**src/rtl/sms_pkg.sv**
```systemverilog
// Shared definitions for the S-box sharing arbiter: field width, field polynomial,
// pointer helper and the golden S-box table.
package sms_pkg;

  localparam int unsigned SBOX_W = 6;
  localparam int unsigned SBOX_N = 64;

  // Low part of the field polynomial x^6 + x + 1 (x^6 reduces to x + 1)
  localparam logic [SBOX_W-1:0] GF_RED = 6'h03;

  // Round-robin pointer increment with wrap at n
  function automatic int unsigned rr_next(input int unsigned ptr, input int unsigned n);
    return (ptr + 1 >= n) ? 0 : ptr + 1;
  endfunction

  // Golden x^52 table built from discrete logs: for x = a^k, x^52 = a^(52k mod 63)
  function automatic logic [SBOX_N-1:0][SBOX_W-1:0] gen_golden();
    logic [SBOX_W-1:0]               alog [63];
    logic [SBOX_W-1:0]               a;
    logic [SBOX_N-1:0][SBOX_W-1:0]   t;
    a = 6'h01;
    for (int k = 0; k < 63; k++) begin
      alog[k] = a;
      a = {a[SBOX_W-2:0], 1'b0} ^ (a[SBOX_W-1] ? GF_RED : 6'h00);
    end
    t = '0;
    for (int k = 0; k < 63; k++) begin
      t[alog[k]] = alog[(52 * k) % 63];
    end
    return t;
  endfunction

  localparam logic [SBOX_N-1:0][SBOX_W-1:0] SBOX_GOLDEN = gen_golden();

endpackage

```
**src/rtl/sms_rr_arbiter.sv**
```systemverilog
// Combinational round-robin arbiter: first requester at or after ptr wins.
module sms_rr_arbiter #(
  parameter int unsigned N_REQ = 4,
  parameter int unsigned ID_W  = 2
) (
  input  logic [N_REQ-1:0] req,
  input  logic [ID_W-1:0]  ptr,
  input  logic             enable,
  output logic [N_REQ-1:0] grant,
  output logic [ID_W-1:0]  idx
);

  logic        found;
  logic [31:0] cand;

  // Rotating priority search, then one-hot grant gated by enable
  always_comb begin
    found = 1'b0;
    idx   = '0;
    cand  = '0;
    for (int unsigned k = 0; k < N_REQ; k++) begin
      cand = (32'(ptr) + 32'(k)) % 32'(N_REQ);
      if (!found && req[cand[ID_W-1:0]]) begin
        found = 1'b1;
        idx   = cand[ID_W-1:0];
      end
    end
    grant = (found && enable) ? (N_REQ'(1) << idx) : '0;
  end

endmodule

```
**src/rtl/sms_sbox_core.sv**
```systemverilog
// Combinational GF(2^6) power map y = x^52 (x^32 * x^16 * x^4).
module sms_sbox_core
  import sms_pkg::*;
(
  input  logic [SBOX_W-1:0] x,
  output logic [SBOX_W-1:0] y
);

  // Shift-and-add field multiply modulo x^6 + x + 1
  function automatic logic [SBOX_W-1:0] gf_mul(input logic [SBOX_W-1:0] a,
                                               input logic [SBOX_W-1:0] b);
    logic [SBOX_W-1:0] p;
    logic [SBOX_W-1:0] s;
    p = '0;
    s = a;
    for (int i = 0; i < int'(SBOX_W); i++) begin
      if (b[i]) p = p ^ s;
      s = {s[SBOX_W-2:0], 1'b0} ^ (s[SBOX_W-1] ? GF_RED : 6'h00);
    end
    return p;
  endfunction

  logic [SBOX_W-1:0] x2, x4, x8, x16, x32;

  // Squaring chain followed by the two products
  always_comb begin
    x2  = gf_mul(x, x);
    x4  = gf_mul(x2, x2);
    x8  = gf_mul(x4, x4);
    x16 = gf_mul(x8, x8);
    x32 = gf_mul(x16, x16);
    y   = gf_mul(gf_mul(x32, x16), x4);
  end

endmodule

```
**src/rtl/sms_sbox_share_arb.sv**
```systemverilog
// One S-box core shared by N_REQ requesters with round-robin arbitration
// and a single registered, id-tagged result stage.
module sms_sbox_share_arb
  import sms_pkg::*;
#(
  parameter int unsigned N_REQ = 4,
  parameter int unsigned ID_W  = 2
) (
  input  logic                    clk,
  input  logic                    rst_n,
  input  logic [N_REQ-1:0]        req_valid,
  input  logic [SBOX_W*N_REQ-1:0] req_data,
  output logic [N_REQ-1:0]        req_ready,
  output logic                    rsp_valid,
  output logic [SBOX_W-1:0]       rsp_data,
  output logic [ID_W-1:0]         rsp_id,
  input  logic                    rsp_ready,
  output logic                    busy
);

  logic [ID_W-1:0]   rr_ptr;
  logic [ID_W-1:0]   gnt_idx;
  logic [N_REQ-1:0]  gnt;
  logic              slot_free;
  logic              xfer;
  logic [SBOX_W-1:0] sbox_in;
  logic [SBOX_W-1:0] sbox_out;

  // Result slot can take a new value when empty or being drained this cycle
  assign slot_free = !rsp_valid || rsp_ready;
  assign req_ready = gnt;
  assign xfer      = |(req_valid & gnt);
  assign busy      = (|req_valid) || rsp_valid;

  sms_rr_arbiter #(
    .N_REQ (N_REQ),
    .ID_W  (ID_W)
  ) u_arb (
    .req    (req_valid),
    .ptr    (rr_ptr),
    .enable (rst_n && slot_free),
    .grant  (gnt),
    .idx    (gnt_idx)
  );

  // Operand mux driven by the granted index
  always_comb begin
    sbox_in = '0;
    for (int unsigned i = 0; i < N_REQ; i++) begin
      if (gnt_idx == ID_W'(i)) sbox_in = req_data[i*SBOX_W +: SBOX_W];
    end
  end

  sms_sbox_core u_sbox (
    .x (sbox_in),
    .y (sbox_out)
  );

  // Result register and round-robin pointer; a drain without refill only clears valid
  always_ff @(posedge clk) begin
    if (!rst_n) begin
      rsp_valid <= 1'b0;
      rsp_data  <= '0;
      rsp_id    <= '0;
      rr_ptr    <= '0;
    end else if (xfer) begin
      rsp_valid <= 1'b1;
      rsp_data  <= sbox_out;
      rsp_id    <= gnt_idx;
      rr_ptr    <= ID_W'(rr_next(32'(gnt_idx), N_REQ));
    end else if (rsp_ready) begin
      rsp_valid <= 1'b0;
    end
  end

endmodule

```
**config.mk**
```make
export PLATFORM = ihp-sg13g2
export DESIGN_NAME = sms_sbox_share_arb
export DESIGN_NICKNAME = d
export VERILOG_FILES = /design/src/rtl/sms_pkg.sv /design/src/rtl/sms_rr_arbiter.sv /design/src/rtl/sms_sbox_core.sv /design/src/rtl/sms_sbox_share_arb.sv
export SDC_FILE = /design/constraint.sdc
export NUM_CORES = 1
export LEC_CHECK = 0
export ABC_AREA = 1
export ABC_CLOCK_PERIOD_IN_PS = 9630
export BUFFER_PORTS_ARGS = -buffer_cell sg13g2_buf_1
export CAP_MARGIN = 10
export CORE_MARGIN = 20
export CORE_UTILIZATION = 40
export DETAILED_ROUTE_END_ITERATION = 7
export SLEW_MARGIN = 20
export SYNTH_ARGS = -nofsm -noshare
export SYNTH_HDL_FRONTEND = slang
export SYNTH_SLANG_ARGS = --single-unit
```
**constraint.sdc**
```tcl
create_clock -name clk -period 9.63 [get_ports clk]
set_input_delay 1.926 -clock clk [delete_from_list [all_inputs] [get_ports clk]]
set_output_delay 1.926 -clock clk [all_outputs]
set_load 0.005 [all_outputs]
```
; ---- Word level (Yosys, flattened, before mapping)
; Cells that the tools add are included.
[totals]
ff_bits = 11
input_bits = 31
out_inout_bits = 14
elab_cells = 204
[op_classes]
n_addsub = 4
magnitude_cmp = 5
n_eq_ne = 3
shift = 1
muxes = 101
bitwise = 71
reduce_logical = 15
[op_table]
columns = cell, count
row1 = $xor 6x6->6, 70
row2 = $mux 6, 46
row3 = $mux 2, 40
row4 = $lt 2x3->1 const B, 4
row5 = $mux 1, 10
row6 = $bmux 1 s2, 4
row7 = $reduce_or 4->1, 2
row8 = $logic_and 1x1->1, 5
row9 = $add 2x2->2 const B, 2
row10 = $and 4x4->4, 1
row11 = $eq 2x2->1 const B, 2
row12 = $logic_not 1->1, 4
row13 = $mux 4, 1
row14 = $shl 1x2->4 const A, 1
row15 = $add 2x1->3 const B, 1
row16 = $ge 3x3->1 const B, 1
row17 = $add 2x1->2 const B, 1
row18 = $eq 2x1->1 const B, 1
row19 = $logic_not 2->1, 1
row20 = $logic_or 1x1->1, 2
row21 = $reduce_bool 2->1, 1

; ---- Longest topological paths before layout
; Gate-level depths: netlist (run 1).
[depth]
word_depth = 101
ltp_mapped = 41
mapped_depth_nobuf = 39

; ---- Cells and area by module
; From an unflattened synthesis (run 1), not the netlist that was laid out.
[hier_totals]
hier_cells = 422
area_unflattened_um2 = 4348.9
[by_module_without_submodules]
columns = mod, instances, cells_per_inst, area_each_um2, seq_area_each_um2
row1 = sms_sbox_core, 1, 272, 2536.5, 0.0
row2 = sms_sbox_share_arb, 1, 88, 1311.5, 538.9
row3 = sms_rr_arbiter, 1, 62, 500.8, 0.0

; ---- Worst setup path before layout (run 1)
; No wires, ideal clock.
[synth_timing]
kind = in2out
from = input port rst_n
to = output port req_ready[2]
t_arrival_ps = 2642
required_time_ps = 7704
setup_slack_ps = 5062
stages = 7
n_path_buf = 1
cell_sequence = buf_1 inv_1 a21oi_1 nand2_1 inv_1 nand2_1 nor2_1
[synth_via]
elab_chain_cells = 3
[synth_lines]
columns = item, line_no
row1 = "start, declared", sms_sbox_share_arb.sv:10  ; input logic rst_n,
row2 = $logic_and 1x1->1, sms_sbox_share_arb.sv:41  ; .enable (rst_n && slot_free),
row3 = $logic_and 1x1->1, sms_rr_arbiter.sv:28  ; grant = (found && enable) ? (N_REQ'(1) << idx) : '0;
row4 = $mux 4, sms_rr_arbiter.sv:28
row5 = "end, declared", sms_sbox_share_arb.sv:13  ; output logic [N_REQ-1:0] req_ready,
; No other way between the ends.

; ---- Final worst setup path (run 1)
[layout_timing]
from = input port req_valid[1]
to = register rsp_data[2]
[layout_via]
elab_chain_cells = 97
elab_cells_between_ends = 181
classes_between = eq/ne (3) / shift (1) / mux (97) / bitwise (71) / reduce/logical (9)
[layout_lines]
columns = item, line_no
row1 = "start, declared", sms_sbox_share_arb.sv:11  ; input logic [N_REQ-1:0] req_valid,
row2 = $bmux 1 s2, sms_rr_arbiter.sv:23  ; if (!found && req[cand[ID_W-1:0]]) begin
row3 = $mux 1 (not written as such), sms_rr_arbiter.sv:23
row4 = $mux 1, sms_rr_arbiter.sv:23
row5 = $logic_not 1->1, sms_rr_arbiter.sv:23
row6 = $logic_and 1x1->1, sms_rr_arbiter.sv:23
row7 = $mux 1, sms_rr_arbiter.sv:23
row8 = $logic_not 1->1, sms_rr_arbiter.sv:23
row9 = $logic_and 1x1->1, sms_rr_arbiter.sv:23
row10 = [... 81 more ...], n/a
row11 = $xor 6x6->6, sms_sbox_core.sv:17  ; if (b[i]) p = p ^ s;
row12 = $mux 6, sms_sbox_core.sv:17
row13 = $xor 6x6->6, sms_sbox_core.sv:17
row14 = $mux 6, sms_sbox_core.sv:17
row15 = $xor 6x6->6, sms_sbox_core.sv:17
row16 = $mux 6, sms_sbox_core.sv:17
row17 = $xor 6x6->6, sms_sbox_core.sv:17
row18 = $mux 6, sms_sbox_core.sv:17
row19 = "end signal, assigned", sms_sbox_share_arb.sv:68  ; rsp_data <= sbox_out;
row20 = "end, declared", sms_sbox_share_arb.sv:15  ; output logic [SBOX_W-1:0] rsp_data,
; Parallel ways exist; a longest one is shown, timed or not. The select of a mux whose other input is x is not followed.
; A chain may end at the register's enable or synchronous reset.

==> results of run 1 <==
through the flow:
stage,utilization [%],area [µm²]
after floorplan,-,5170
after global placement,42.9,5280
after detailed placement,42.9,5280
after CTS,43.3,5330
after global routing,43.3,5330
final,43.3,5330
layout make-up:
cell class | count | share of cell area (%)
clock buffer | 3 | 0.818
clock inverter | 1 | 0.102
sequential | 11 | 10.1
timing repair buffer | 56 | 7.63
tie | 11 | 1.50
multi-input combinational | 434 | 74.5
inverter | 49 | 5.32
path summary, 6_finish.rpt:
path	startpoint	to	slack (ns)	depth (start not counted)
hold / removal	rsp_data[4]$_SDFFE_PN0P_	rsp_data[4]$_SDFFE_PN0P_	0.31	2
hold reg to reg	rsp_data[4]$_SDFFE_PN0P_	rsp_data[4]$_SDFFE_PN0P_	0.31	2
setup reg to reg	rr_ptr[0]$_SDFFE_PN0P_	rsp_data[2]$_SDFFE_PN0P_	5.62	38
setup / recovery	req_valid[1]	rsp_data[2]$_SDFFE_PN0P_	4.33	35
flip-flops by register name, indices dropped and copies added (netlist names):
signal     cells
rsp_id         2
rr_ptr         2
rsp_valid      1
rsp_data       6
cells in the mapped netlist (all sizes together) (2+ instances only):
| library cell | count | share of area (%) |
|---|---|---|
| nor3 | 6 | 1.1 |
| o21ai | 6 | 1.1 |
| xor2 | 10 | 2.8 |
| a22oi | 3 | 0.64 |
| buf | 15 | 5.9 |
| nand2b | 6 | 1.1 |
| nand2 | 197 | 31 |
| nand3 | 57 | 10 |
| nor2 | 58 | 8.9 |
| a21oi | 30 | 5.6 |
| dfrbpq | 11 | 11 |
| and2 | 2 | 0.36 |
| inv | 49 | 5.6 |
| nor2b | 16 | 2.8 |
| xnor2 | 40 | 11 |
cells by family (layout without fill, tap and decap cells):
group / Yosys count / count (layout) / synth area share (%)
AO/OA/AOI/OAI: 40 / 40 / 7.51
XOR/XNOR: 50 / 50 / 14.2
buffers and inverters: 64 / 109 / 11.5
flip-flops: 11 / 11 / 10.6
other: 1 / 11 / 0.142
AND/OR/NAND/NOR: 344 / 344 / 56.1
metal layers:
layer	vias to the layer above	track usage, %
Metal1	1689	-
Metal2	1343	17.4
Metal3	67	9.14
Metal4	0	0
Metal5	-	0
worst max-delay path, delay by kind of cell:
kind | cells | cell delay (ns)
buf+inv | 5 | 0.68
xor+xnor | 2 | 0.26
compound gates | 2 | 0.16
simple gates | 26 | 2.33
cells in the final DEF (no fill, tap or decap):
cell,instances
tiehi,11
xnor2_1,40
nor2_1,49
a21oi_2,2
inv_8,1
inv_2,2
a22oi_1,3
nor2b_1,16
o21ai_1,6
a21oi_1,28
xor2_1,10
inv_1,47
buf_1,56
nand2_2,46
buf_4,3
and2_1,2
nand4_1,1
nor3_1,6
nor2_2,9
a21o_1,1
nand3_1,57
dfrbpq_1,11
or2_1,1
nand2b_1,6
nand2_1,151
==> metrics, run 1 <==
synthesized netlist cell count 510; crit-path most repeated cell nand2_1; ratio of cells with drive above 1 in the final layout 11.2%; IO Count 45; Final Hold Viols 0; FF+latch count, synth 11; count of cells resized by post-cts repair 0; Tcrit/Tclk final 55.1%; DP Wirelength about 9400 µm; # rows 29; largest net degree at the start of global routing 9; setup bufs post-CTS 0; vias per cell 5.48; CP peak stage delay between 0.2 and 0.3 ns; initial drt markers 171; minimum hold slack approximately 0.31 ns; Final ANT Viol Nets 0; Metal2 Routed Length 5900 µm; Die Y 153 µm; Worst Skew 0.00244 ns; f_max 189 MHz; syn_area_per_cell about 10 µm²; Cell Area, Synth 0.00510 mm²; Slew Limit Headroom 87.9%; final worst setup slack 4.33 ns; max-fanout violation count 0; tap cells 0; Worst setup SP type input pin; All-Layer GR Usage 6.38%; Setup CP Type input pin to register; total die area 0.0234 mm²; layout overhead on the synthesized area 4.45%; final non-filler cell total 565; initial core utilization 41.4%; max-slew violations 0; worst-margin pin slew roughly 0.30 ns; total gr overflow 0; CP endpoint kind register; CTS tree built; Syn. warnings 1; dpl ws 4.17 ns; maxcap violations 0; routed via count 3099; CP Max Fanout 8; RSZ-0062 raised after global routing false; TritonRoute pass-1 iters 4; Tightest Hold Check Type register to register; clock latency on the worst-skew pair 0.17 ns; Seq/Total Area, Yosys between 10% and 20%; global-route wire length before repair 18100 µm; status finished, final reports clean; gpl congestion 0.507; storage element area 539 µm²; Metal4 WL 475 µm; routed len/inst between 15 and 20 µm; clock buffer count from CTS 3; Max H-tree Level 1; Critical Path RT 9.68 ns; Post-Place Cells 561; Core Region between 0.01 and 0.015 mm²; I/O Buffers 44; CTS clk-pin slew, worst paths 0.04 ns; area occupied by multi-input gates around 0.004 mm²; Detailed Route WL 10900 µm; Metal3 wire len around 4500 µm; Critical-path top delay cell nor2b_1; CTS sink cnt 11; Root Driver buf_4; setup TNS 0 ns; layout net count between 500 and 600; number of distinct library cells after synthesis 27; Setup Viol. Count Final 0; Top FF cell, synth dfrbpq_1; CP arrival 5.35 ns; Die X 153 µm; ant diodes 0; vias in the first global route 3065; Max Used Layer Metal4; initial antenna violation count 0; clk buf depth 2; hold buffer count at cts 0; fill cell count 855; number of remaining DRC errors 0; Final min period between 5 and 6 ns
Power of run 1 is left out: the tool's default activity adds up to more than one toggle a clock period on the data nets, which glitch-free logic cannot reach.
==> run 2, diff against run 1 <==
ABC_CLOCK_PERIOD_IN_PS = 4600   (was 9630)
clock period = 4.6 ns   (was 9.63 ns; I/O delays follow)
==> run 2 against run 1 <==
- critical path depth up 2
- sequential cell count unchanged
- sequential share of layout area down 0.099 points
- clock skew about the same
- worst setup slack worse by 3.9 ns
- die area unchanged
- cell area up 0.99%
- register-to-register slack worse by 4.8 ns
- hold slack worse by 0.0025 ns
- first-iteration DRC count up 22%
- highest routed layer unchanged
==> metrics, run 2 (synthesized netlist as in run 1, its figures left out) <==
tap cells 0; max-fanout violation count 0; Slew Limit Headroom between 80% and 90%; TritonRoute pass-1 iters 4; RSZ-0062 raised after global routing false; initial antenna violation count 0; Metal4 Usage GRT 0%; layout overhead on the synthesized area 5.48%; layout net count 603; IO Count 45; initial core utilization 41.4%; Detailed Route WL 10700 µm; CP endpoint kind register; f_max 239 MHz; Critical R2R Launch rr_ptr[0]$_SDFFE_PN0P_; CP Max Fanout 8; I/O Buffers 44; CP peak stage delay ~0.19 ns; maxcap violations 0; number of remaining DRC errors 0; clk buf depth 2; # rows 29; crit path from req_valid[3]; total die area 0.0234 mm²; clock buffer count from CTS 3; Die Y between 150 and 200 µm; Critical Path RT 4.65 ns; global-route wire length before repair 17700 µm; worst-margin pin slew 0.260 ns; vias in the first global route 3122; routed len/inst 18.7 µm; Critical-path top delay cell buf_1; CTS tree built; routed via count about 3200; max-slew violations 0; Tightest Hold Check Type register to register; Metal3 usage 9.33%; Final min period about 4.2 ns; commonest non-fill, non-tap cell in the layout nand2_1; ant diodes 0; Root Driver buf_4; minimum hold slack around 0.31 ns; Max H-tree Level 1; Worst setup SP type input pin; largest net degree at the start of global routing 9; Setup Viol. Count Final 0; clock latency on the worst-skew pair 0.17 ns; Final ANT Viol Nets 0; Metal2 Track Usage GR 16.1%; largest reg by FF count rsp_data; CP arrival 4.24 ns; ratio of cells with drive above 1 in the final layout 11.4%; All-Layer GR Usage 6.15%; registers with the most flip-flops rsp_data: 6 flops, rr_ptr: 2 flops, rsp_id: 2 flops; max FFs per register 6; CTS sink cnt 11; Worst Skew 0.00223 ns; Die X 153 µm; crit-path most repeated cell nand2_1; gpl congestion about 0.50; setup TNS 0 ns; Setup CP Type input pin to register; vias per cell 5.59; Core Region 0.0123 mm²; Final Hold Viols 0; GRT Max-Usage Layer Metal2; status finished, final reports clean; commonest non-fill, non-tap cells in the layout 151 x nand2_1, 61 x buf_1, 57 x nand3_1, 49 x nor2_1; start point of the worst min-delay path rsp_id[0]$_SDFFE_PN0P_; fill cell count 820; DP Wirelength 9230 µm; total gr overflow 0; initial drt markers 208; Tcrit/Tclk final 91.0%; CTS clk-pin slew, worst paths 0.04 ns; hold buffer count at cts 0
[run 2: cell count changes in the layout (fill, tap and decap cells not counted)]
cell / previous run / this run
buf_1: 56 / 61
buf_4: 3 / 4
inv_1: 47 / 46
inv_2: 2 / 3
[run 2: final cells by class]
class / count / area [µm²] / area share [%]
clock inverters: 1 / 5.44 / 0.101
clock buffers: 3 / 43.5 / 0.810
multi-input cells: 434 / 3970 / 73.8
inverters: 49 / 285 / 5.30
repair buffers: 62 / 457 / 8.50
tie cells: 11 / 79.8 / 1.48
flip-flops and latches: 11 / 539 / 10.0
[run 2: routing by layer]
layer / vias to the layer above / wire length [µm]
Metal5: - / 0
Metal4: 0 / 326
Metal3: 80 / 4610
Metal2: 1405 / 5770
Metal1: 1706 / -
[run 2: repair_timing]
action,in CTS,in global routing
setup buffers,0,5
endpoints found under the setup margin,0,3
gates resized for setup,0,1
[run 2: metrics by stage]
stage                     area, µm²  utilization (%)  instances  worst slack (ns)
after floorplan                5170                -        520              1.11
after global placement         5290             43.0        562             0.216
after detailed placement       5290             43.0        562             0.160
after CTS                      5340             43.4        566             0.346
after global routing           5380             43.7        571            0.0243
final                          5380             43.7        571             0.414
[run 2: path summary, 6_finish.rpt]
path                                   end  slack (ns)  cells past startpoint
setup / recovery  rsp_data[2]$_SDFFE_PN0P_        0.41                     37
setup reg to reg  rsp_data[2]$_SDFFE_PN0P_        0.80                     37
hold reg to reg     rsp_id[0]$_SDFFE_PN0P_        0.31                      2
hold / removal      rsp_id[0]$_SDFFE_PN0P_        0.31                      2
[run 2: critical path, delay by kind of cell]
kind                      cells  cell delay (ns)
and+or+nand+nor              29             2.34
buffers and inverters         5             0.63
xor gates and xnor gates      2             0.26
AOI/OAI and AO/OA             1             0.06
Power of run 2 is left out for the same reason.
==> run 3, diff against run 2 <==
SYNTH_HIERARCHICAL = 1   (was unset)
==> run 3 against run 2 <==
- clock skew up 0.0013 ns
- maximum frequency about the same
- first-iteration DRC count down 32%
- via count down 15%
- sequential cell count unchanged
- critical endpoint is now rsp_data[3]$_SDFFE_PN0P_
- routed wire length down 11%
- hold slack better by 0.053 ns
- die area down 11%
- worst setup slack better by 0.0039 ns
- global-route usage down 0.077 points
- synthesized area down 15%
- sequential share of layout area up 1.1 points
- critical path type unchanged
==> metrics, run 3 <==
status finished, final reports clean; commonest non-fill, non-tap cells in the layout 118 x nand2_1, 67 x buf_1, 61 x nand3_1, 40 x nor2_1; count leader, synth nand2_1; Final min period ~4.2 ns; Final Hold Viols 0; CP peak stage delay 0.29 ns; RSZ-0062 raised after global routing false; Tcrit/Tclk final 90.9%; Slew Limit Headroom 87.8%; clock latency on the worst-skew pair 0.18 ns; CTS clk-pin slew, worst paths 0.05 ns; Final ANT Viol Nets 0; Die X 144 µm; synthesized netlist cell count 422; Detailed Route WL 9500 µm; max-slew violations 0; number of remaining DRC errors 0; DP Wirelength 8150 µm; Root Driver buf_4; largest reg by FF count rsp_data; commonest cells in the synthesized netlist 119 x nand2_1, 61 x nand3_1, 40 x nor2_1; ant diodes 0; layout net count 529; Die Y 144 µm; CTS sink cnt 11; Critical-path top delay cell xnor2_1; total die area 0.0208 mm²; CP endpoint kind register; All-Layer GR Usage 6.07%; Cell Area, Synth 0.00435 mm²; layout overhead on the synthesized area 11.2%; routed via count between 2000 and 3000; Core Region 0.0102 mm²; routed len/inst between 15 and 20 µm; initial core utilization a little over two fifths; vias per cell 5.46; CTS tree built; # rows 26; tap cells 0; Syn. warnings 5; initial antenna violation count 0; worst-margin pin slew slightly above 0.3 ns; CP Max Fanout 8; TritonRoute pass-1 iters 4; I/O Buffers 44; Tightest Hold Check Type register to register; Critical Path RT 4.65 ns; top cell type's share of synthesized area 19.9%; minimum hold slack 0.361 ns; synth top area cells nand2_1 20%, nand3_1 13%, dfrbpq_1 12%, xnor2_1 11%, nand2_2 7.8%; max-fanout violation count 0; largest net degree at the start of global routing 9; Yosys top cell by area nand2_1; hold buffer count at cts 0; clock buffer count from CTS 3; gpl congestion 0.564; commonest non-fill, non-tap cell in the layout nand2_1; number of distinct library cells after synthesis 25; Seq/Total Area, Yosys 12.4%; max FFs per register 6; maxcap violations 0; Setup Viol. Count Final 0; Worst setup SP type input pin; CP arrival 4.23 ns; ratio of cells with drive above 1 in the final layout between 10% and 20%; crit-path most repeated cell nand2_1; Max H-tree Level 1; reg2reg setup slack 0.79 ns; initial drt markers around 140; setup TNS 0 ns; vias in the first global route 2665; global-route wire length before repair around 16000 µm; clk buf depth 2; total gr overflow 0; FF+latch count, synth 11; syn_area_per_cell 10.3 µm²; Top FF cell, synth dfrbpq_1; IO Count 45; f_max 239 MHz; Worst Skew 0.00357 ns; registers with the most flip-flops rsp_data: 6 flops, rr_ptr: 2 flops, rsp_id: 2 flops; Setup CP Type input pin to register
## run 3: changes by cell type after synthesis, moves of 7 or more
cell,previous run,this run
nor2b_1,16,4
nand2_2,46,31
inv_1,46,33
nor2_1,49,40
nor3_2,0,8
buf_4,7,0
nand2_1,151,119
a21oi_1,28,7
## run 3: stage by stage
step | utilization [%] | area (µm²) | setup slack (ns) | cells
after floorplan | - | 4420 | 0.919 | 432
after global placement | 46.2 | 4710 | 0.313 | 484
after detailed placement | 46.2 | 4710 | 0.167 | 484
after CTS | 46.7 | 4760 | 0.332 | 488
after global routing | 47.5 | 4840 | 0.0239 | 497
final | 47.5 | 4840 | 0.418 | 497
## run 3: final cells by class
class                           count  area [µm²]
Clock inverter                      1        5.44
Tie cell                           11        79.8
Inverter                           40         252
Timing Repair Buffer               69         510
Fill cell                         706        5350
Sequential cell                    11         539
Multi-Input combinational cell    362        3410
Clock buffer                        3        43.5
## run 3: cells by family after synthesis
logic type | Yosys count | share of synthesized area [%]
flops | 11 | 12.4
xor+xnor | 42 | 14.0
other cells | 1 | 0.167
simple gates | 303 | 60.3
buf+inv | 48 | 9.30
compound gates | 17 | 3.83
## run 3: final timing paths
| check | end | from | depth (start not counted) |
|---|---|---|---|
| max | rsp_data[3]$_SDFFE_PN0P_ | req_valid[3] | 34 |
| min | rsp_valid$_SDFFE_PN0P_ | rsp_valid$_SDFFE_PN0P_ | 2 |
| max reg2reg | rsp_data[3]$_SDFFE_PN0P_ | rr_ptr[0]$_SDFFE_PN0P_ | 33 |
| min reg2reg | rsp_valid$_SDFFE_PN0P_ | rsp_valid$_SDFFE_PN0P_ | 2 |
## run 3: worst max-delay path, delay by kind of cell
family          cells  cell delay, ns
xor+xnor            3            0.55
buf+inv             7            0.65
simple gates       22            1.89
compound gates      2            0.22
## run 3: timing repair
item / 4_1_cts / 5_1_grt
setup buffers: 0 / 9
setup endpoints to repair: 0 / 4
gates resized for setup: 0 / 2
## run 3: layer usage
layer	share of wire (%)	vias to the layer above	GRT usage (%)	wire [µm]
Metal3	44	38	9.47	4220
Metal5	0.074	-	0	7
Metal4	1.0	2	0	98
Metal2	54	1199	15.6	5170
Metal1	-	1477	-	-
Power of run 3 is left out for the same reason.
